<file path="config.mk">
export PLATFORM = asap7
export DESIGN_NAME = seq_normalizer
export DESIGN_NICKNAME = d
export VERILOG_FILES = /design/src/rtl/norm_pkg.sv /design/src/rtl/seq_normalizer.sv
export SDC_FILE = /design/constraint.sdc
export NUM_CORES = 1
export LEC_CHECK = 0
export BUFFER_PORTS_ARGS = -buffer_cell BUFx2_ASAP7_75t_R
export CORE_MARGIN = 1
export CORE_UTILIZATION = 37
export CORNER = TC
export CTS_CLUSTER_SIZE = 30
export DETAILED_ROUTE_END_ITERATION = 6
export GPL_ROUTABILITY_DRIVEN = 0
export PLACE_DENSITY = 0.66
export SETUP_SLACK_MARGIN = 2.0
export SLEW_MARGIN = 20
export SYNTH_ARGS = -nofsm -noshare
export SYNTH_HDL_FRONTEND = slang
export SYNTH_SLANG_ARGS = --single-unit
</file>
<file path="constraint.sdc">
# times in ps, capacitances in fF
create_clock -name clk -period 310 [get_ports clk]
set_input_delay 62 -clock clk [delete_from_list [all_inputs] [get_ports clk]]
set_output_delay 62 -clock clk [all_outputs]
set_load 2 [all_outputs]
</file>
<file path="src/rtl/norm_pkg.sv">
// Shared types and constants for the sequential normalizer.
package norm_pkg;

    typedef enum logic [1:0] {
        IDLE,
        SHIFT,
        DONE
    } norm_state_e;

    localparam int DEF_WIDTH = 8;

    // Shift-count width; a one-bit floor keeps the port legal for tiny widths.
    function automatic int calc_shw(input int width);
        return (width > 1) ? $clog2(width) : 1;
    endfunction

endpackage

</file>
<file path="src/rtl/seq_normalizer.sv">
// Iterative normalizer: shifts one bit per cycle until the leading bit is set.
// Define NORM_DIR_EN to add in_dir and trailing-zero (right) normalization.
module seq_normalizer
    import norm_pkg::*;
#(
    parameter int WIDTH = DEF_WIDTH,
    localparam int SHW = calc_shw(WIDTH)
) (
    input  logic             clk,
    input  logic             rst,
    input  logic             in_valid,
    output logic             in_ready,
    input  logic [WIDTH-1:0] in_data,
`ifdef NORM_DIR_EN
    input  logic             in_dir,
`endif
    output logic             out_valid,
    input  logic             out_ready,
    output logic [WIDTH-1:0] out_data,
    output logic [SHW-1:0]   out_shift,
    output logic             out_zero
);

    norm_state_e      state, state_d;
    logic [WIDTH-1:0] data_q, data_d, shifted;
    logic [SHW-1:0]   cnt, cnt_d;
    logic             zero_q, zero_d;
    logic             init_hit, step_hit;

`ifdef NORM_DIR_EN
    logic dir_q, dir_d;

    // Direction is frozen at accept so a transaction never changes course.
    assign init_hit = in_dir ? in_data[0] : in_data[WIDTH-1];
    assign step_hit = dir_q ? data_q[1] : data_q[WIDTH-2];
    assign shifted  = dir_q ? (data_q >> 1) : (data_q << 1);

    always_ff @(posedge clk or posedge rst) begin
        if (rst) dir_q <= 1'b0;
        else     dir_q <= dir_d;
    end

    always_comb begin
        dir_d = dir_q;
        if (state == IDLE && in_valid) dir_d = in_dir;
    end
`else
    assign init_hit = in_data[WIDTH-1];
    assign step_hit = data_q[WIDTH-2];
    assign shifted  = data_q << 1;
`endif

    always_ff @(posedge clk or posedge rst) begin
        if (rst) begin
            state  <= IDLE;
            data_q <= '0;
            cnt    <= '0;
            zero_q <= 1'b0;
        end else begin
            state  <= state_d;
            data_q <= data_d;
            cnt    <= cnt_d;
            zero_q <= zero_d;
        end
    end

    // Termination looks at the bit about to become the leading bit, so DONE
    // is entered on the same edge that completes the final shift.
    always_comb begin
        state_d = state;
        data_d  = data_q;
        cnt_d   = cnt;
        zero_d  = zero_q;
        unique case (state)
            IDLE: begin
                if (in_valid) begin
                    data_d = in_data;
                    cnt_d  = '0;
                    if (in_data == '0) begin
                        zero_d  = 1'b1;
                        state_d = DONE;
                    end else if (init_hit) begin
                        state_d = DONE;
                    end else begin
                        state_d = SHIFT;
                    end
                end
            end
            SHIFT: begin
                data_d = shifted;
                cnt_d  = cnt + SHW'(1);
                if (step_hit) state_d = DONE;
            end
            DONE: begin
                if (out_ready) begin
                    state_d = IDLE;
                    zero_d  = 1'b0;
                end
            end
            default: state_d = IDLE;
        endcase
    end

    assign in_ready  = (state == IDLE);
    assign out_valid = (state == DONE);
    assign out_data  = data_q;
    assign out_shift = cnt;
    assign out_zero  = zero_q;

endmodule

</file>
<file path="asap7_excerpts/config.mk">
# Some lines of asap7/config.mk
# The design's config.mk overrides what is set with ?=.
export DONT_USE_CELLS          = *x1p*_ASAP7* *xp*_ASAP7*
export DONT_USE_CELLS          += SDF* ICG*
export IO_PLACER_H             ?= M4
export IO_PLACER_V             ?= M5
export PLACE_DENSITY ?= 0.60
export MIN_ROUTING_LAYER       ?= M2
export MIN_CLK_ROUTING_LAYER   ?= M4
export MAX_ROUTING_LAYER       ?= M7
</file>
<file path="asap7_excerpts/tech.lef">
# Some lines of asap7/lef/asap7_tech_1x_201209.lef
LAYER M2
  TYPE ROUTING ;
  DIRECTION HORIZONTAL ;
  WIDTH 0.018 ;
  PITCH 0.045 0.036 ;
END M2
LAYER M3
  TYPE ROUTING ;
  DIRECTION VERTICAL ;
  PITCH 0.036 ;
  WIDTH 0.018 ;
END M3
LAYER M4
  TYPE ROUTING ;
  DIRECTION HORIZONTAL ;
  PITCH 0.048 ;
  WIDTH 0.024 ;
END M4
LAYER M5
  TYPE ROUTING ;
  DIRECTION VERTICAL ;
  PITCH 0.048 ;
  WIDTH 0.024 ;
END M5
LAYER M6
  TYPE ROUTING ;
  DIRECTION HORIZONTAL ;
  PITCH 0.064 ;
  WIDTH 0.032 ;
END M6
LAYER M7
  TYPE ROUTING ;
  DIRECTION VERTICAL ;
  PITCH 0.064 ;
  WIDTH 0.032 ;
  TYPE ROUTING ;
  DIRECTION VERTICAL ;
END M7
# Some lines of asap7/lef/asap7sc7p5t_28_R_1x_220121a.lef
SITE asap7sc7p5t
  CLASS CORE ;
  SIZE 0.054 BY 0.270 ;
END asap7sc7p5t
</file>
<file path="asap7_excerpts/setRC.tcl">
# Some lines of asap7/setRC.tcl
# kohm/um and fF/um, for estimates until the routed wires are extracted.
set_layer_rc -layer M2 -resistance 4.62311E-02 -capacitance 1.84542E-01
set_layer_rc -layer M3 -resistance 3.63251E-02 -capacitance 1.53955E-01
set_layer_rc -layer M4 -resistance 2.03083E-02 -capacitance 1.89434E-01
set_layer_rc -layer M5 -resistance 1.93005E-02 -capacitance 1.71593E-01
set_layer_rc -layer M6 -resistance 1.18619E-02 -capacitance 1.76146E-01
set_layer_rc -layer M7 -resistance 1.25311E-02 -capacitance 1.47030E-01
set_wire_rc -signal -resistance 3.23151E-02 -capacitance 1.73323E-01
set_wire_rc -clock -resistance 5.13971E-02 -capacitance 1.44549E-01
</file>
<file path="asap7_excerpts/cells.lib">
/* Parts of the Liberty data used for synthesis and timing (excerpt, values as in the source). It
   holds, for a selection of cell families, the type with the most instances after synthesis of run
   1. It also covers part of the worst setup path after layout of run 1. Delay tables are given for
   some arcs of that path, cut to the rows and columns near its slews and loads. All files have the
   units and conditions of the first. Other cells, attributes and tables are omitted. */
/* asap7/lib/NLDM/asap7sc7p5t_AO_RVT_TT_nldm_211120.lib.gz */
library (asap7sc7p5t_AO_RVT_TT_nldm_211120) {
  delay_model : table_lookup;
  capacitive_load_unit (1,ff);
  leakage_power_unit : "1pW";
  time_unit : "1ps";
  voltage_unit : "1V";
  input_threshold_pct_fall : 50;
  input_threshold_pct_rise : 50;
  nom_temperature : 25;
  nom_voltage : 0.7;
  output_threshold_pct_fall : 50;
  output_threshold_pct_rise : 50;
  slew_lower_threshold_pct_fall : 10;
  slew_lower_threshold_pct_rise : 10;
  slew_upper_threshold_pct_fall : 90;
  slew_upper_threshold_pct_rise : 90;
  operating_conditions (PVT_0P7V_25C) {
    process : 1;
    temperature : 25;
    voltage : 0.7;
  }
  cell (AO21x1_ASAP7_75t_R) {
    area : 0.08748;
    leakage_power () {
      value : 121.333;
    }
    pin (Y) {
      direction : output;
      function : "(A1 * A2) + (B)";
    }
    pin (A1) {
      direction : input;
      capacitance : 0.556025;
    }
    pin (A2) {
      direction : input;
      capacitance : 0.57002;
    }
    pin (B) {
      direction : input;
      capacitance : 0.570737;
    }
  }
}
/* asap7/lib/NLDM/asap7sc7p5t_INVBUF_RVT_TT_nldm_220122.lib.gz */
library (asap7sc7p5t_INVBUF_RVT_TT_nldm_211120) {
  lu_table_template (delay_template_7x7_x1) {
    variable_1 : input_net_transition;
    variable_2 : total_output_net_capacitance;
  }
  cell (BUFx2_ASAP7_75t_R) {
    area : 0.0729;
    pin (Y) {
      direction : output;
      function : "A";
      timing () {
        related_pin : "A";
        timing_sense : positive_unate;
        timing_type : combinational;
        cell_fall (delay_template_7x7_x1) {
          index_1 ("10, 20, 40");
          index_2 ("1.44, 2.88, 5.76");
          values ( \
            "20.1543, 23.2247, 28.4881", \
            "23.8343, 26.8191, 32.0155", \
            "30.2713, 33.4216, 38.7057" \
          );
        }
      }
    }
    pin (A) {
      direction : input;
      capacitance : 0.534279;
    }
  }
  cell (INVx1_ASAP7_75t_R) {
    area : 0.04374;
    leakage_power () {
      value : 51.1588;
    }
    pin (Y) {
      direction : output;
      function : "!A";
    }
    pin (A) {
      direction : input;
      capacitance : 0.619928;
    }
  }
}
/* asap7/lib/NLDM/asap7sc7p5t_OA_RVT_TT_nldm_211120.lib.gz */
library (asap7sc7p5t_OA_RVT_TT_nldm_211120) {
  cell (OA211x2_ASAP7_75t_R) {
    area : 0.11664;
    leakage_power () {
      value : 158.446;
    }
    pin (Y) {
      direction : output;
      function : "(A1 * B * C) + (A2 * B * C)";
    }
    pin (A1) {
      direction : input;
      capacitance : 0.488092;
    }
    pin (A2) {
      direction : input;
      capacitance : 0.516908;
    }
    pin (B) {
      direction : input;
      capacitance : 0.393812;
    }
    pin (C) {
      direction : input;
      capacitance : 0.404454;
    }
  }
}
/* asap7/lib/NLDM/asap7sc7p5t_SEQ_RVT_TT_nldm_220123.lib */
library (asap7sc7p5t_SEQ_RVT_TT_nldm_220123) {
  lu_table_template (delay_template_7x7) {
    variable_1 : input_net_transition;
    variable_2 : total_output_net_capacitance;
  }
  cell (DFFASRHQNx1_ASAP7_75t_R) {
    area : 0.37908;
    leakage_power () {
      value : 288.555;
    }
    pin (QN) {
      direction : output;
      function : "IQN";
      timing () {
        related_pin : "CLK";
        timing_sense : non_unate;
        timing_type : rising_edge;
        cell_fall (delay_template_7x7) {
          index_1 ("20, 40, 80");
          index_2 ("5.76, 11.52, 23.04, 46.08");
          values ( \
            "85.7377, 107.359, 146.133, 221.215", \
            "91.4094, 113.046, 151.79, 226.828", \
            "99.6339, 121.274, 160.028, 235.072" \
          );
        }
      }
    }
    pin (CLK) {
      direction : input;
      capacitance : 0.462899;
    }
    pin (D) {
      direction : input;
      capacitance : 0.561679;
    }
    pin (RESETN) {
      direction : input;
      capacitance : 0.73979;
    }
    pin (SETN) {
      direction : input;
      capacitance : 1.07945;
    }
    ff (IQN,IQNN) {
      clear : "!SETN";
      clocked_on : "CLK";
      next_state : "!D";
      preset : "!RESETN";
    }
  }
}
/* asap7/lib/NLDM/asap7sc7p5t_SIMPLE_RVT_TT_nldm_211120.lib.gz */
library (asap7sc7p5t_SIMPLE_RVT_TT_nldm_211120) {
  lu_table_template (delay_template_7x7_x1) {
    variable_1 : input_net_transition;
    variable_2 : total_output_net_capacitance;
  }
  cell (AND2x2_ASAP7_75t_R) {
    area : 0.08748;
    pin (Y) {
      direction : output;
      function : "(A * B)";
      timing () {
        related_pin : "A";
        timing_sense : positive_unate;
        timing_type : combinational;
        cell_fall (delay_template_7x7_x1) {
          index_1 ("80, 160");
          index_2 ("1.44, 2.88, 5.76");
          values ( \
            "42.0096, 45.4473, 51.0381", \
            "56.0245, 59.8294, 65.762" \
          );
        }
      }
    }
    pin (A) {
      direction : input;
      capacitance : 0.483326;
    }
    pin (B) {
      direction : input;
      capacitance : 0.526322;
    }
  }
  cell (OR3x1_ASAP7_75t_R) {
    area : 0.08748;
    leakage_power () {
      value : 98.7865;
    }
    pin (Y) {
      direction : output;
      function : "(A) + (B) + (C)";
    }
    pin (A) {
      direction : input;
      capacitance : 0.591509;
    }
    pin (B) {
      direction : input;
      capacitance : 0.553062;
    }
    pin (C) {
      direction : input;
      capacitance : 0.553348;
    }
  }
}
</file>
# After elaboration in Yosys (flattened, before gate mapping)
# Cells that the tools add are included.
dict set report op_classes {
  eq_ne 6
  n_reduce_logical 7
  muxes 14
  n_addsub 1
  shifts 0
  n_lt_le_gt_ge 0
  div 0
  mul 0
  n_bitwise 0
}
# op count
set ops {}
lappend ops {{8-bit one-hot mux with 2 select lines} 1}
lappend ops {{2-bit two-way mux} 5}
lappend ops {{8-bit zero test} 1}
lappend ops {{8-bit two-way mux} 1}
lappend ops {{2-bit one-hot mux with 3 select lines} 1}
lappend ops {{3-bit one-hot mux with 2 select lines} 1}
lappend ops {{2-bit by 1-bit inequality test with 1-bit output, second input constant} 2}
lappend ops {{2-bit inequality test, second input constant} 2}
lappend ops {{4-bit AND reduction} 1}
lappend ops {{2-bit nonzero test} 2}
lappend ops {{3-bit by 1-bit adder with 3-bit output, second input constant} 1}
lappend ops {{1-bit two-way mux} 3}
lappend ops {{3-bit two-way mux} 1}
lappend ops {{3-bit AND reduction} 1}
lappend ops {{2-bit by 1-bit equality test with 1-bit output, second input constant} 1}
lappend ops {{2-bit equality test, second input constant} 1}
lappend ops {{2-bit zero test} 1}
lappend ops {{1-bit one-hot mux with 2 select lines} 1}
lappend ops {{2-bit AND reduction} 1}
dict set report word_totals {
  latchBits 0
  register_bits 14
  inputBits 12
  n_memories 0
  mem_bits_ro 0
  word_cells 32
  output_inout_bits 14
  ramBits 0
}

# Longest topological paths before layout
# Gate-level depths: netlist of run 1.
dict set report logic_depth {
  depth_word 4
  depth_mapped 5
  depth_no_buf 4
}

# Worst setup path after synthesis of run 1
# No wires, ideal clock.
dict set report synth_path {
  path_kind {reg-to-reg}
  startpoint {register state[0]}
  endpoint {register data_q[1], in the netlist out_data[1]}
  synth_period_minus_slack_ps 197.9
  n_path_buf 2
  arrival_ps 173.6
  path_stages_with_launch 6
  slack_ps 112.1
  setup_time_ps 24.2
  t_required_ps 285.8
  path_cell_list {DFFASRHQNx1 > BUFx6f > BUFx12f > OR3x1 > OA211x2 > AOI21x1}
}
dict set report synth_between {
  elab_chain_len 3
  word_cells_on_any_way 6
  cone_classes {eq/ne (2); mux (1); reduce/logical (3)}
}
# item line
set synth_rtl {}
lappend synth_rtl {{from (decl)} seq_normalizer.sv:24} ;# norm_state_e state, state_d;
lappend synth_rtl {{from (signal assigned)} seq_normalizer.sv:60} ;# state <= state_d;
lappend synth_rtl {{2-bit by 1-bit equality test with 1-bit output / 2-bit zero test (equally long branches)} seq_normalizer.sv:74} ;# unique case (state)
lappend synth_rtl {{2-bit nonzero test (no source line) / 2-bit inequality test (equally long branches)} --}
lappend synth_rtl {{2-bit AND reduction (no source line)} --}
lappend synth_rtl {{to (signal assigned)} seq_normalizer.sv:61} ;# data_q <= data_d;
lappend synth_rtl {{to (decl)} seq_normalizer.sv:25} ;# logic [WIDTH-1:0] data_q, data_d, shifted;
# Parallel ways exist; a longest one is shown, timed or not.
# A chain may end at the register's enable or synchronous reset.

# Final worst setup path of run 1
dict set report layout_path {
  startpoint {register state[0]}
  endpoint {output port out_valid}
}
dict set report layout_between {
  elab_chain_len 1
}
# item line
set layout_rtl {}
lappend layout_rtl {{2-bit equality test} seq_normalizer.sv:105} ;# assign out_valid = (state == DONE);
lappend layout_rtl {{to (decl)} seq_normalizer.sv:17} ;# output logic out_valid,
# No other way between the ends.

# The excerpt's cells in the synthesized netlist of run 1
# lib_cell count area_um2
set synth_cells_by_type {}
lappend synth_cells_by_type {INVx1 21 0.919}
lappend synth_cells_by_type {DFFASRHQNx1 14 5.307}
lappend synth_cells_by_type {AO21x1 7 0.612}
lappend synth_cells_by_type {OR3x1 7 0.612}
lappend synth_cells_by_type {OA211x2 6 0.700}
lappend synth_cells_by_type {AND2x2 5 0.437}
lappend synth_cells_by_type {BUFx2 1 0.073}
lappend synth_cells_by_type {{other types (13)} 31 3.368}
lappend synth_cells_by_type {total 92 12.028}

# Worst setup path after layout of run 1, arc by arc
# Loads are pin plus wire capacitance. Wire resistance can move a delay away from a plain table lookup.
dict set report layout_launch {
  path_kind {reg-to-output}
  launch_clock_arrival_ps 41.8
}
# lib_cell arc edge_in_out wire_delay_in_ps input_transition_ps load_cap_fF cell_delay_ps t_out_ps
set layout_path_arcs {}
lappend layout_path_arcs {DFFASRHQNx1 {CLK to QN} {rise to fall} 0.0 25.6 12.91 112.4 154.2}
lappend layout_path_arcs {AND2x2 {A to Y} {fall to fall} 2.5 107.2 1.18 46.1 202.8}
lappend layout_path_arcs {BUFx2 {A to Y} {fall to fall} 0.1 12.5 2.27 22.7 225.7}
dict set report layout_path_end {
  arrival_ps 225.9
  t_required_ps 248.0
  slack_ps 22.1
}

==> flow_summary_export.csv, run 1 <==
group,metric,value,unit
outcome,outcome,"finished clean",
sta,max-slew-margin-rel,60.0,%
critical_path,cp_cell_sequence,"AND2x2, BUFx2",
place,dpl_worst_slack,56.4,ps
floorplanning,ios,26,
run,cap_violations,0,
global_route,grt_pass1_vias,963,
clock_network,path_clk_slew,26,ps
global_route,grt-ovfl-total,0,
logic_synthesis,syn_avg_cell_area,0.131,um2
route,detail_route.wl_per_cell,1.44,um
critical_path,crit_arrival,226,ps
logic_synthesis,netlist_top_cells_area,"DFFASRHQNx1, INVx1, OA211x2",
logic_synthesis,synth-xor-area-share,0,%
floorplanning,die_h,7.70,um
route,dr_wl_m3,114,um
logic_synthesis,synth-compound-area-share,26.2,%
clock_network,insertion_delay,42,ps
route,top_layer,"M5",
sta,fin_crit_sh,92.9,%
clock_network,cts_tree,"built",
critical_path,rrSetupSlack,56,ps
power_and_ir_drop,clkPwrFrac,9.1,%
global_route,grt_usage,5.42,%
route,drt_iter0_markers,22,
clock_network,numCtsBuffers,3,
sta,finalSetupViolCount,0,
power_and_ir_drop,seq_power_share,37.7,%
logic_synthesis,seq_area_frac_synth,44.1,%
power_and_ir_drop,share_comb_of_total_power,53.2,%
route,wl_m2,91,um
logic_synthesis,synth.distinct_cells,20,
route,via_per_inst,5.72,
sta,drv_slew,0,
logic_synthesis,yosys.area.top_type,"DFFASRHQNx1",
logic_synthesis,synth_fa_ha_area_share,0,%
cells_and_area,drive_gt1_share,35.4,%
logic_synthesis,ys_dominant_reg_cell,"DFFASRHQNx1",
critical_path,cp_num_buf_inv,1,
floorplanning,die_w,7.70,um
critical_path,worst_ep_required_time,248,ps
route,m4_length,26,um
logic_synthesis,async_flop_share,100,%
power_and_ir_drop,powerDensity,18900,nW/um2
critical_path,path_delay_family,"flip-flops",
route,drc,0,
floorplanning,row_count,20,
clock_network,cts_sinks,14,
critical_path,slowest_stage,"DFFASRHQNx1",
sta,post-route-min-period,288,ps
power_and_ir_drop,ir_drop,6.29,mV
power_and_ir_drop,switching_share,41.8,%
place,port_buffers,25,
sta,whs,43.0,ps
logic_synthesis,ys_ff_latch,14,
clock_network,cts_resized,0,
critical_path,cp.depth,2,
place,dp.cells,167,
sta,worst_pin_slew,128,ps
logic_synthesis,synth_comb_area_leader,"compound AO/OA/AOI/OAI gates",
logic_synthesis,netlist_instances,92,
place,dp_hpwl,190,um
cells_and_area,synthToLayoutAreaGrowth,27.4,%
sta,grt_setup_unrepaired,"false",
critical_path,worst_setup_path_start_kind,"flip-flop",
floorplanning,die-area,59.3,um2
power_and_ir_drop,power_leakage,9.65,nW
sta,hold_viol,0,
critical_path,critPathLaunch,"state[0]",
logic_synthesis,synth-warning-count,1,
route,finalWirelength,244,um
route,drt_pass1_iterations,2,
sta,max_clock_freq,3470,MHz
critical_path,endpoint_kind,"output pin",
cells_and_area,nets,144,
global_route,grt_max_degree,18,
critical_path,rr_endpoint,"out_data[7]",
logic_synthesis,synthTopCellsByCount,"INVx1, DFFASRHQNx1, AO21x1, OR3x1, OA211x2",
cells_and_area,n_antenna_cell,0,
cells_and_area,fillers,168,
route,vias,972,
logic_synthesis,yosysMostFrequentCell,"INVx1",
clock_network,cts.path.max_buffers,2,
logic_synthesis,synth.top_cell.area_share,44.1,%
sta,tns,0,ps
power_and_ir_drop,internal_power,168,uW
clock_network,h-tree-depth,1,
logic_synthesis,yosys.area_share.simple,16.4,%
critical_path,critical-path-max-stage-delay,112,ps
sta,skew,3.55,ps
cells_and_area,layout.cells.non_filler,170,
critical_path,reg2reg_depth,4,
clock_network,cts-root-buf,"BUFx2",
clock_network,cts_setup_buffers,0,
route,ant_nets,0,
power_and_ir_drop,switching_power,121,uW
sta,fin_ws,22.1,ps
critical_path,r2r-start,"state[0]",
floorplanning,initial_core_util,39.3,%
critical_path,path_class,"reg -> out",
worst_hold_path,hold_path_class,"in -> async",
floorplanning,coreArea,30.6,um2
logic_synthesis,syn_area,12.0,um2
clock_network,holdBufCountCts,0,
global_route,grt_pass1_wl,405,um
critical_path,crit_fanout,17,
==> routing by layer <==
layer  track usage (%)  up-vias
M1                   -      372
M2                10.6      529
M3                10.8       56
M4                2.69       15
M5                2.53        0
M6                   0        0
M7                   0        -
==> metrics by stage <==
step / power, mW / instance area [um2] / utilization [%]
after CTS: 0.290 / 15.3 / 50.0
after global routing: 0.302 / 15.3 / 50.0
after global placement: 0.263 / 15.1 / 49.3
final: 0.289 / 15.3 / 50.0
after floorplan: 0.239 / 12.6 / -
after detailed placement: 0.265 / 15.1 / 49.3
==> state kept, by name, indices dropped and copies added (netlist names) <==
register,count
out_zero,1
state,2
out_data,8
out_shift,3
==> kinds of logic (layout without fill, tap and decap cells) <==
logic type      after synthesis  after routing
compound gates               29             29
buf+inv                      26             51
simple gates                 22             22
flops                        14             14
other cells                   1             14
==> layout by cell type, fill, tap and decap left out <==
master       instances
AO22x1               3
AO21x1               7
AND2x2               5
AND3x1               4
AO32x1               3
BUFx3                1
OR3x1                7
BUFx2               28
INVx3                1
INVx1               21
DFFASRHQNx1         14
OR4x1                2
OA211x2              6
AND4x1               1
AOI21x1              5
TIEHIx1             14
OA21x2               5
NOR2x1               3
==> worst max path at each step <==
stage	end	slack, ps
2_1_floorplan	out_data[1]	112
3_3_place_gp	out_data[4]	60
3_5_place_dp	out_data[4]	56
4_1_cts	out_valid	24
5_1_grt	out_valid	14
6_report	out_valid	22
==> layout make-up <==
| cell class | count | area (um2) | area share (%) |
|---|---|---|---|
| Sequential cell | 14 | 5.31 | 34.6 |
| Multi-Input combinational cell | 51 | 5.12 | 33.4 |
| Timing Repair Buffer | 26 | 1.91 | 12.5 |
| Tap cell | 40 | 1.17 | 7.61 |
| Inverter | 22 | 0.991 | 6.47 |
| Tie cell | 14 | 0.612 | 4.00 |
| Clock buffer | 3 | 0.219 | 1.43 |
==> worst reg2reg max path, stage by stage, from the launching register on <==
cell	delay, ps
DFFASRHQNx1	114
INVx3	33
OA21x2	35
OA211x2	40
AOI21x1	13
==> power groups by stage <==
stage	sequential [mW]	clock [mW]	combinational, mW
2_1_floorplan	0.0999	0	0.139
3_3_place_gp	0.110	0	0.153
3_5_place_dp	0.111	0	0.154
4_1_cts	0.109	0.0267	0.155
5_1_grt	0.111	0.0289	0.162
6_report	0.109	0.0263	0.154
No activity file was read; power rests on OpenSTA's default activity.
==> run 2: changes to the inputs <==
--- a/config.mk
+++ b/config.mk
@@ -13,6 +13,7 @@
 export DETAILED_ROUTE_END_ITERATION = 6
 export GPL_ROUTABILITY_DRIVEN = 0
 export PLACE_DENSITY = 0.66
+export RECOVER_POWER = 50
 export SETUP_SLACK_MARGIN = 2.0
 export SLEW_MARGIN = 20
 export SYNTH_ARGS = -nofsm -noshare
==> constraint.sdc (replaced) <==
# times in ps, capacitances in fF
create_clock -name clk -period 360 [get_ports clk]
set_input_delay 72 -clock clk [delete_from_list [all_inputs] [get_ports clk]]
set_output_delay 72 -clock clk [all_outputs]
set_load 2 [all_outputs]
==> flow_summary_export.csv, run 2 (synthesis gave the netlist of run 1 again) <==
group,metric,value,unit
sta,max_clock_freq,3420,MHz
clock_network,h-tree-depth,1,
place,dp_hpwl,191,um
critical_path,crit_fanout,17,
critical_path,cp.depth,2,
clock_network,cts_setup_buffers,0,
cells_and_area,layout.cells.non_filler,171,
route,drt_pass1_iterations,3,
floorplanning,die_h,7.70,um
clock_network,cts_sinks,14,
sta,fin_crit_sh,81.1,%
cells_and_area,utilization,50.5,%
run,cap_violations,0,
sta,whs,51.4,ps
global_route,grt_pass1_wl,404,um
sta,worst_pin_slew,122,ps
cells_and_area,register_area,5.31,um2
critical_path,worst_ep_required_time,288,ps
cells_and_area,multiInputGateArea,5.12,um2
sta,hold_viol,0,
sta,drv_slew,0,
place,dp.cells,167,
route,drt_iter0_markers,54,
critical_path,crit_arrival,220,ps
clock_network,path_clk_slew,26,ps
critical_path,cp_num_buf_inv,1,
cells_and_area,nets,144,
critical_path,endpoint_kind,"output pin",
power_and_ir_drop,seq_power_share,36.1,%
cells_and_area,drive_gt1_share,35.1,%
critical_path,cp_cell_sequence,"AND2x2, BUFx2",
floorplanning,die-area,59.3,um2
clock_network,numCtsBuffers,3,
clock_network,cts.path.max_buffers,2,
worst_hold_path,hold_path_class,"in -> reg",
sta,max-slew-margin-rel,61.8,%
clock_network,cts-root-buf,"BUFx2",
worst_hold_path,holdPathStages,3,
power_and_ir_drop,power,258,uW
critical_path,worst_setup_path_start_kind,"flip-flop",
route,ant_nets,0,
floorplanning,die_w,7.70,um
floorplanning,row_count,20,
sta,grt_setup_unrepaired,"false",
cells_and_area,synthToLayoutAreaGrowth,28.6,%
route,via_per_inst,5.44,
route,vias,931,
critical_path,slowest_stage,"DFFASRHQNx1",
cells_and_area,final_cell_mix,"BUFx2, INVx1, DFFASRHQNx1, TIEHIx1",
power_and_ir_drop,switching_power,104,uW
power_and_ir_drop,powerDensity,16700,nW/um2
place,port_buffers,25,
critical_path,reg2reg_depth,4,
cells_and_area,layout_commonest_cell,"BUFx2",
global_route,grt-ovfl-total,0,
cells_and_area,largest_reg_flops,8,
outcome,outcome,"finished clean",
floorplanning,coreArea,30.6,um2
power_and_ir_drop,clkPwrFrac,12.7,%
power_and_ir_drop,power_leakage,9.82,nW
clock_network,cts_resized,0,
route,drc,0,
global_route,grt_pass1_vias,952,
route,finalWirelength,242,um
power_and_ir_drop,internal_power,153,uW
floorplanning,initial_core_util,39.3,%
clock_network,cts_tree,"built",
cells_and_area,n_antenna_cell,0,
power_and_ir_drop,switching_share,40.5,%
cells_and_area,fillers,183,
power_and_ir_drop,ir_drop,6.99,mV
global_route,grt_usage,5.38,%
clock_network,holdBufCountCts,0,
critical_path,path_delay_family,"flip-flops",
sta,skew,3.22,ps
critical_path,critical-path-max-stage-delay,108,ps
critical_path,path_class,"reg -> out",
sta,post-route-min-period,292,ps
clock_network,insertion_delay,43,ps
global_route,grt_max_degree,18,
sta,finalSetupViolCount,0,
route,detail_route.wl_per_cell,1.42,um
sta,tns,0,ps
floorplanning,ios,26,
power_and_ir_drop,share_comb_of_total_power,51.2,%
-- run 2: cell types whose count changed in the layout (fill, tap and decap cells not counted) --
cell / before / now
INVx3: 1 / 0
INVx1: 21 / 22
BUFx8: 0 / 1
-- run 2: power by group through the flow --
stage	sequential (mW)	clock, mW	combinational (mW)
3_3_place_gp	0.0947	0	0.132
2_1_floorplan	0.0861	0	0.120
6_report	0.0929	0.0328	0.132
3_5_place_dp	0.0955	0	0.133
4_1_cts	0.0939	0.0339	0.133
5_1_grt	0.0950	0.0350	0.139
-- run 2: final cells by class --
type	count	area share, %
Tie cell	14	3.96
Tap cell	40	7.54
Sequential cell	14	34.3
Inverter	22	6.22
Timing Repair Buffer	26	12.3
Multi-Input combinational cell	51	33.1
Clock buffer	4	2.54
-- run 2: worst reg2reg max path, stage delays in order, from the launching register on --
cell	delay (ps)
DFFASRHQNx1	109
INVx1	53
OA21x2	39
OA211x2	40
AOI21x1	14
-- run 2: through the flow --
| step | instance area (um2) | setup slack (ps) |
|---|---|---|
| 3_3_place_gp | 15.1 | 112 |
| 3_5_place_dp | 15.1 | 108 |
| 5_1_grt | 15.5 | 57.2 |
| 2_1_floorplan | 12.6 | 162 |
| 6_report | 15.5 | 67.9 |
| 4_1_cts | 15.5 | 60.5 |
-- run 2: layer usage --
layer,wire [um],GRT usage [%],up-vias
M1,-,-,373
M4,22,2.54,15
M5,12,2.67,0
M2,97,11.2,496
M6,0,0,0
M3,110,10.1,47
M7,0,0,-
-- run 2: path summary, 6_finish.rpt --
| kind | from | slack, ps | end |
|---|---|---|---|
| max in group asynchronous | rst | 281 | out_data[0] |
| worst max register to register | state[0] | 87 | out_data[1] |
| min in group asynchronous | rst | 53 | out_data[7] |
| worst min register to register | out_data[7] | 57 | out_data[7] |
| worst min-delay path | out_ready | 51 | state[1] |
| worst max-delay path | state[0] | 68 | out_valid |
==> run 3: changes to the inputs <==
==> constraint.sdc (replaced) <==
# times in ps, capacitances in fF
create_clock -name clk -period 281 [get_ports clk]
set_input_delay 56.2 -clock clk [delete_from_list [all_inputs] [get_ports clk]]
set_output_delay 56.2 -clock clk [all_outputs]
set_load 2 [all_outputs]
==> flow_summary_export.csv, run 3 (synthesis gave the netlist of run 1 again) <==
group,metric,value,unit
cells_and_area,largest_reg_flops,8,
global_route,grt-ovfl-total,0,
route,ant_nets,0,
route,vias,957,
floorplanning,coreArea,30.6,um2
critical_path,cp_cell_sequence,"BUFx3, AND2x2, BUFx2",
critical_path,critical-path-max-stage-delay,79,ps
route,dr_wl_m3,110,um
floorplanning,die_h,7.70,um
critical_path,worst_setup_path_start_kind,"flip-flop",
cells_and_area,drive_gt1_share,35.6,%
critical_path,reg2reg_depth,3,
global_route,grt_max_degree,15,
critical_path,rrSetupSlack,53,ps
route,via_per_inst,5.56,
place,dp_hpwl,195,um
sta,tns,0,ps
cells_and_area,multiInputGateArea,5.12,um2
power_and_ir_drop,powerDensity,21400,nW/um2
place,placed_area,15.2,um2
clock_network,cts_tree,"built",
route,drt_pass1_iterations,2,
cells_and_area,final_cell_mix,"BUFx2, INVx1, DFFASRHQNx1, TIEHIx1",
sta,whs,36.6,ps
cells_and_area,n_antenna_cell,0,
critical_path,crit_arrival,211,ps
power_and_ir_drop,switching_power,134,uW
critical_path,slowest_stage,"DFFASRHQNx1",
place,dpl_worst_slack,49.7,ps
floorplanning,die-area,59.3,um2
cells_and_area,register_area,5.31,um2
run,cap_violations,0,
clock_network,h-tree-depth,1,
power_and_ir_drop,seq_power_share,34.0,%
route,top_layer,"M5",
sta,grt_setup_unrepaired,"false",
critical_path,rr_endpoint,"out_shift[1]",
power_and_ir_drop,share_comb_of_total_power,53.3,%
power_and_ir_drop,clkPwrFrac,12.7,%
route,m4_length,25,um
cells_and_area,nets,145,
global_route,grt_pass1_vias,916,
place,dp.cells,168,
clock_network,cts_setup_buffers,0,
critical_path,endpoint_kind,"output pin",
critical_path,path_class,"reg -> out",
route,wl_m2,91,um
sta,hold_viol,0,
cells_and_area,fillers,189,
clock_network,path_clk_slew,27,ps
critical_path,path_delay_family,"flip-flops",
cells_and_area,layout.cells.non_filler,172,
worst_hold_path,hold_path_class,"in -> async",
power_and_ir_drop,internal_power,198,uW
power_and_ir_drop,switching_share,40.4,%
floorplanning,ios,26,
clock_network,cts_resized,0,
global_route,grt_pass1_wl,400,um
outcome,outcome,"finished clean",
clock_network,cts_sinks,14,
clock_network,numCtsBuffers,3,
sta,drv_slew,0,
cells_and_area,layout_commonest_cell,"BUFx2",
route,drc,0,
critical_path,worst_ep_required_time,225,ps
place,port_buffers,25,
clock_network,insertion_delay,43,ps
clock_network,cts-root-buf,"BUFx2",
floorplanning,initial_core_util,39.3,%
critical_path,r2r-start,"state[0]",
route,finalWirelength,236,um
power_and_ir_drop,power,332,uW
sta,fin_crit_sh,95.1,%
sta,worst_pin_slew,118,ps
power_and_ir_drop,power_leakage,9.91,nW
global_route,grt_usage,5.20,%
sta,finalSetupViolCount,0,
floorplanning,die_w,7.70,um
critical_path,cp_num_buf_inv,2,
clock_network,holdBufCountCts,0,
power_and_ir_drop,ir_drop,7.97,mV
clock_network,cts.path.max_buffers,2,
cells_and_area,synthToLayoutAreaGrowth,29.2,%
sta,max_clock_freq,3740,MHz
sta,post-route-min-period,267,ps
critical_path,crit_fanout,12,
cells_and_area,design_area,15.5,um2
sta,skew,3.84,ps
sta,max-slew-margin-rel,63.1,%
floorplanning,row_count,20,
sta,fin_ws,13.8,ps
route,drt_iter0_markers,20,
cells_and_area,utilization,50.8,%
route,detail_route.wl_per_cell,1.37,um
## run 3: changes by cell type in the layout (fill, tap and decap cells not counted), sizes merged
| cell | previous run | this run |
|---|---|---|
| BUF | 30 | 31 |
## run 3: power groups by stage
| stage | Clock [mW] | Sequential (mW) | Combinational, mW |
|---|---|---|---|
| 2_1_floorplan | 0 | 0.110 | 0.153 |
| 3_3_place_gp | 0 | 0.116 | 0.178 |
| 3_5_place_dp | 0 | 0.116 | 0.179 |
| 4_1_cts | 0.0420 | 0.114 | 0.179 |
| 5_1_grt | 0.0442 | 0.115 | 0.187 |
| 6_report | 0.0421 | 0.113 | 0.177 |
## run 3: worst max path at each step
stage | from | to | slack (ps) | depth (start not counted)
3_5_place_dp | state[0] | out_shift[1] | 50 | 3
3_3_place_gp | state[0] | out_shift[1] | 53 | 3
6_report | state[0] | out_valid | 14 | 3
5_1_grt | state[0] | out_valid | 9 | 3
4_1_cts | state[0] | out_valid | 8 | 3
2_1_floorplan | state[0] | out_data[1] | 83 | 5
## run 3: cell type report
cell class | instances | share of cell area (%)
multi-input combinational | 51 | 32.9
timing repair buffer | 27 | 12.8
inverter | 22 | 6.19
clock buffer | 4 | 2.53
tap | 40 | 7.50
tie | 14 | 3.94
sequential | 14 | 34.1
## run 3: metal layers
| layer | track usage, % | vias up |
|---|---|---|
| M7 | 0 | - |
| M6 | 0 | 0 |
| M5 | 1.80 | 0 |
| M4 | 2.33 | 12 |
| M3 | 10.1 | 64 |
| M2 | 11.2 | 506 |
| M1 | - | 375 |
## run 3: worst reg2reg max path, stage delays in order (launching register included)
cell and delay, ps:
DFFASRHQNx1 77, BUFx3 37, AO21x1 56, AO22x1 41
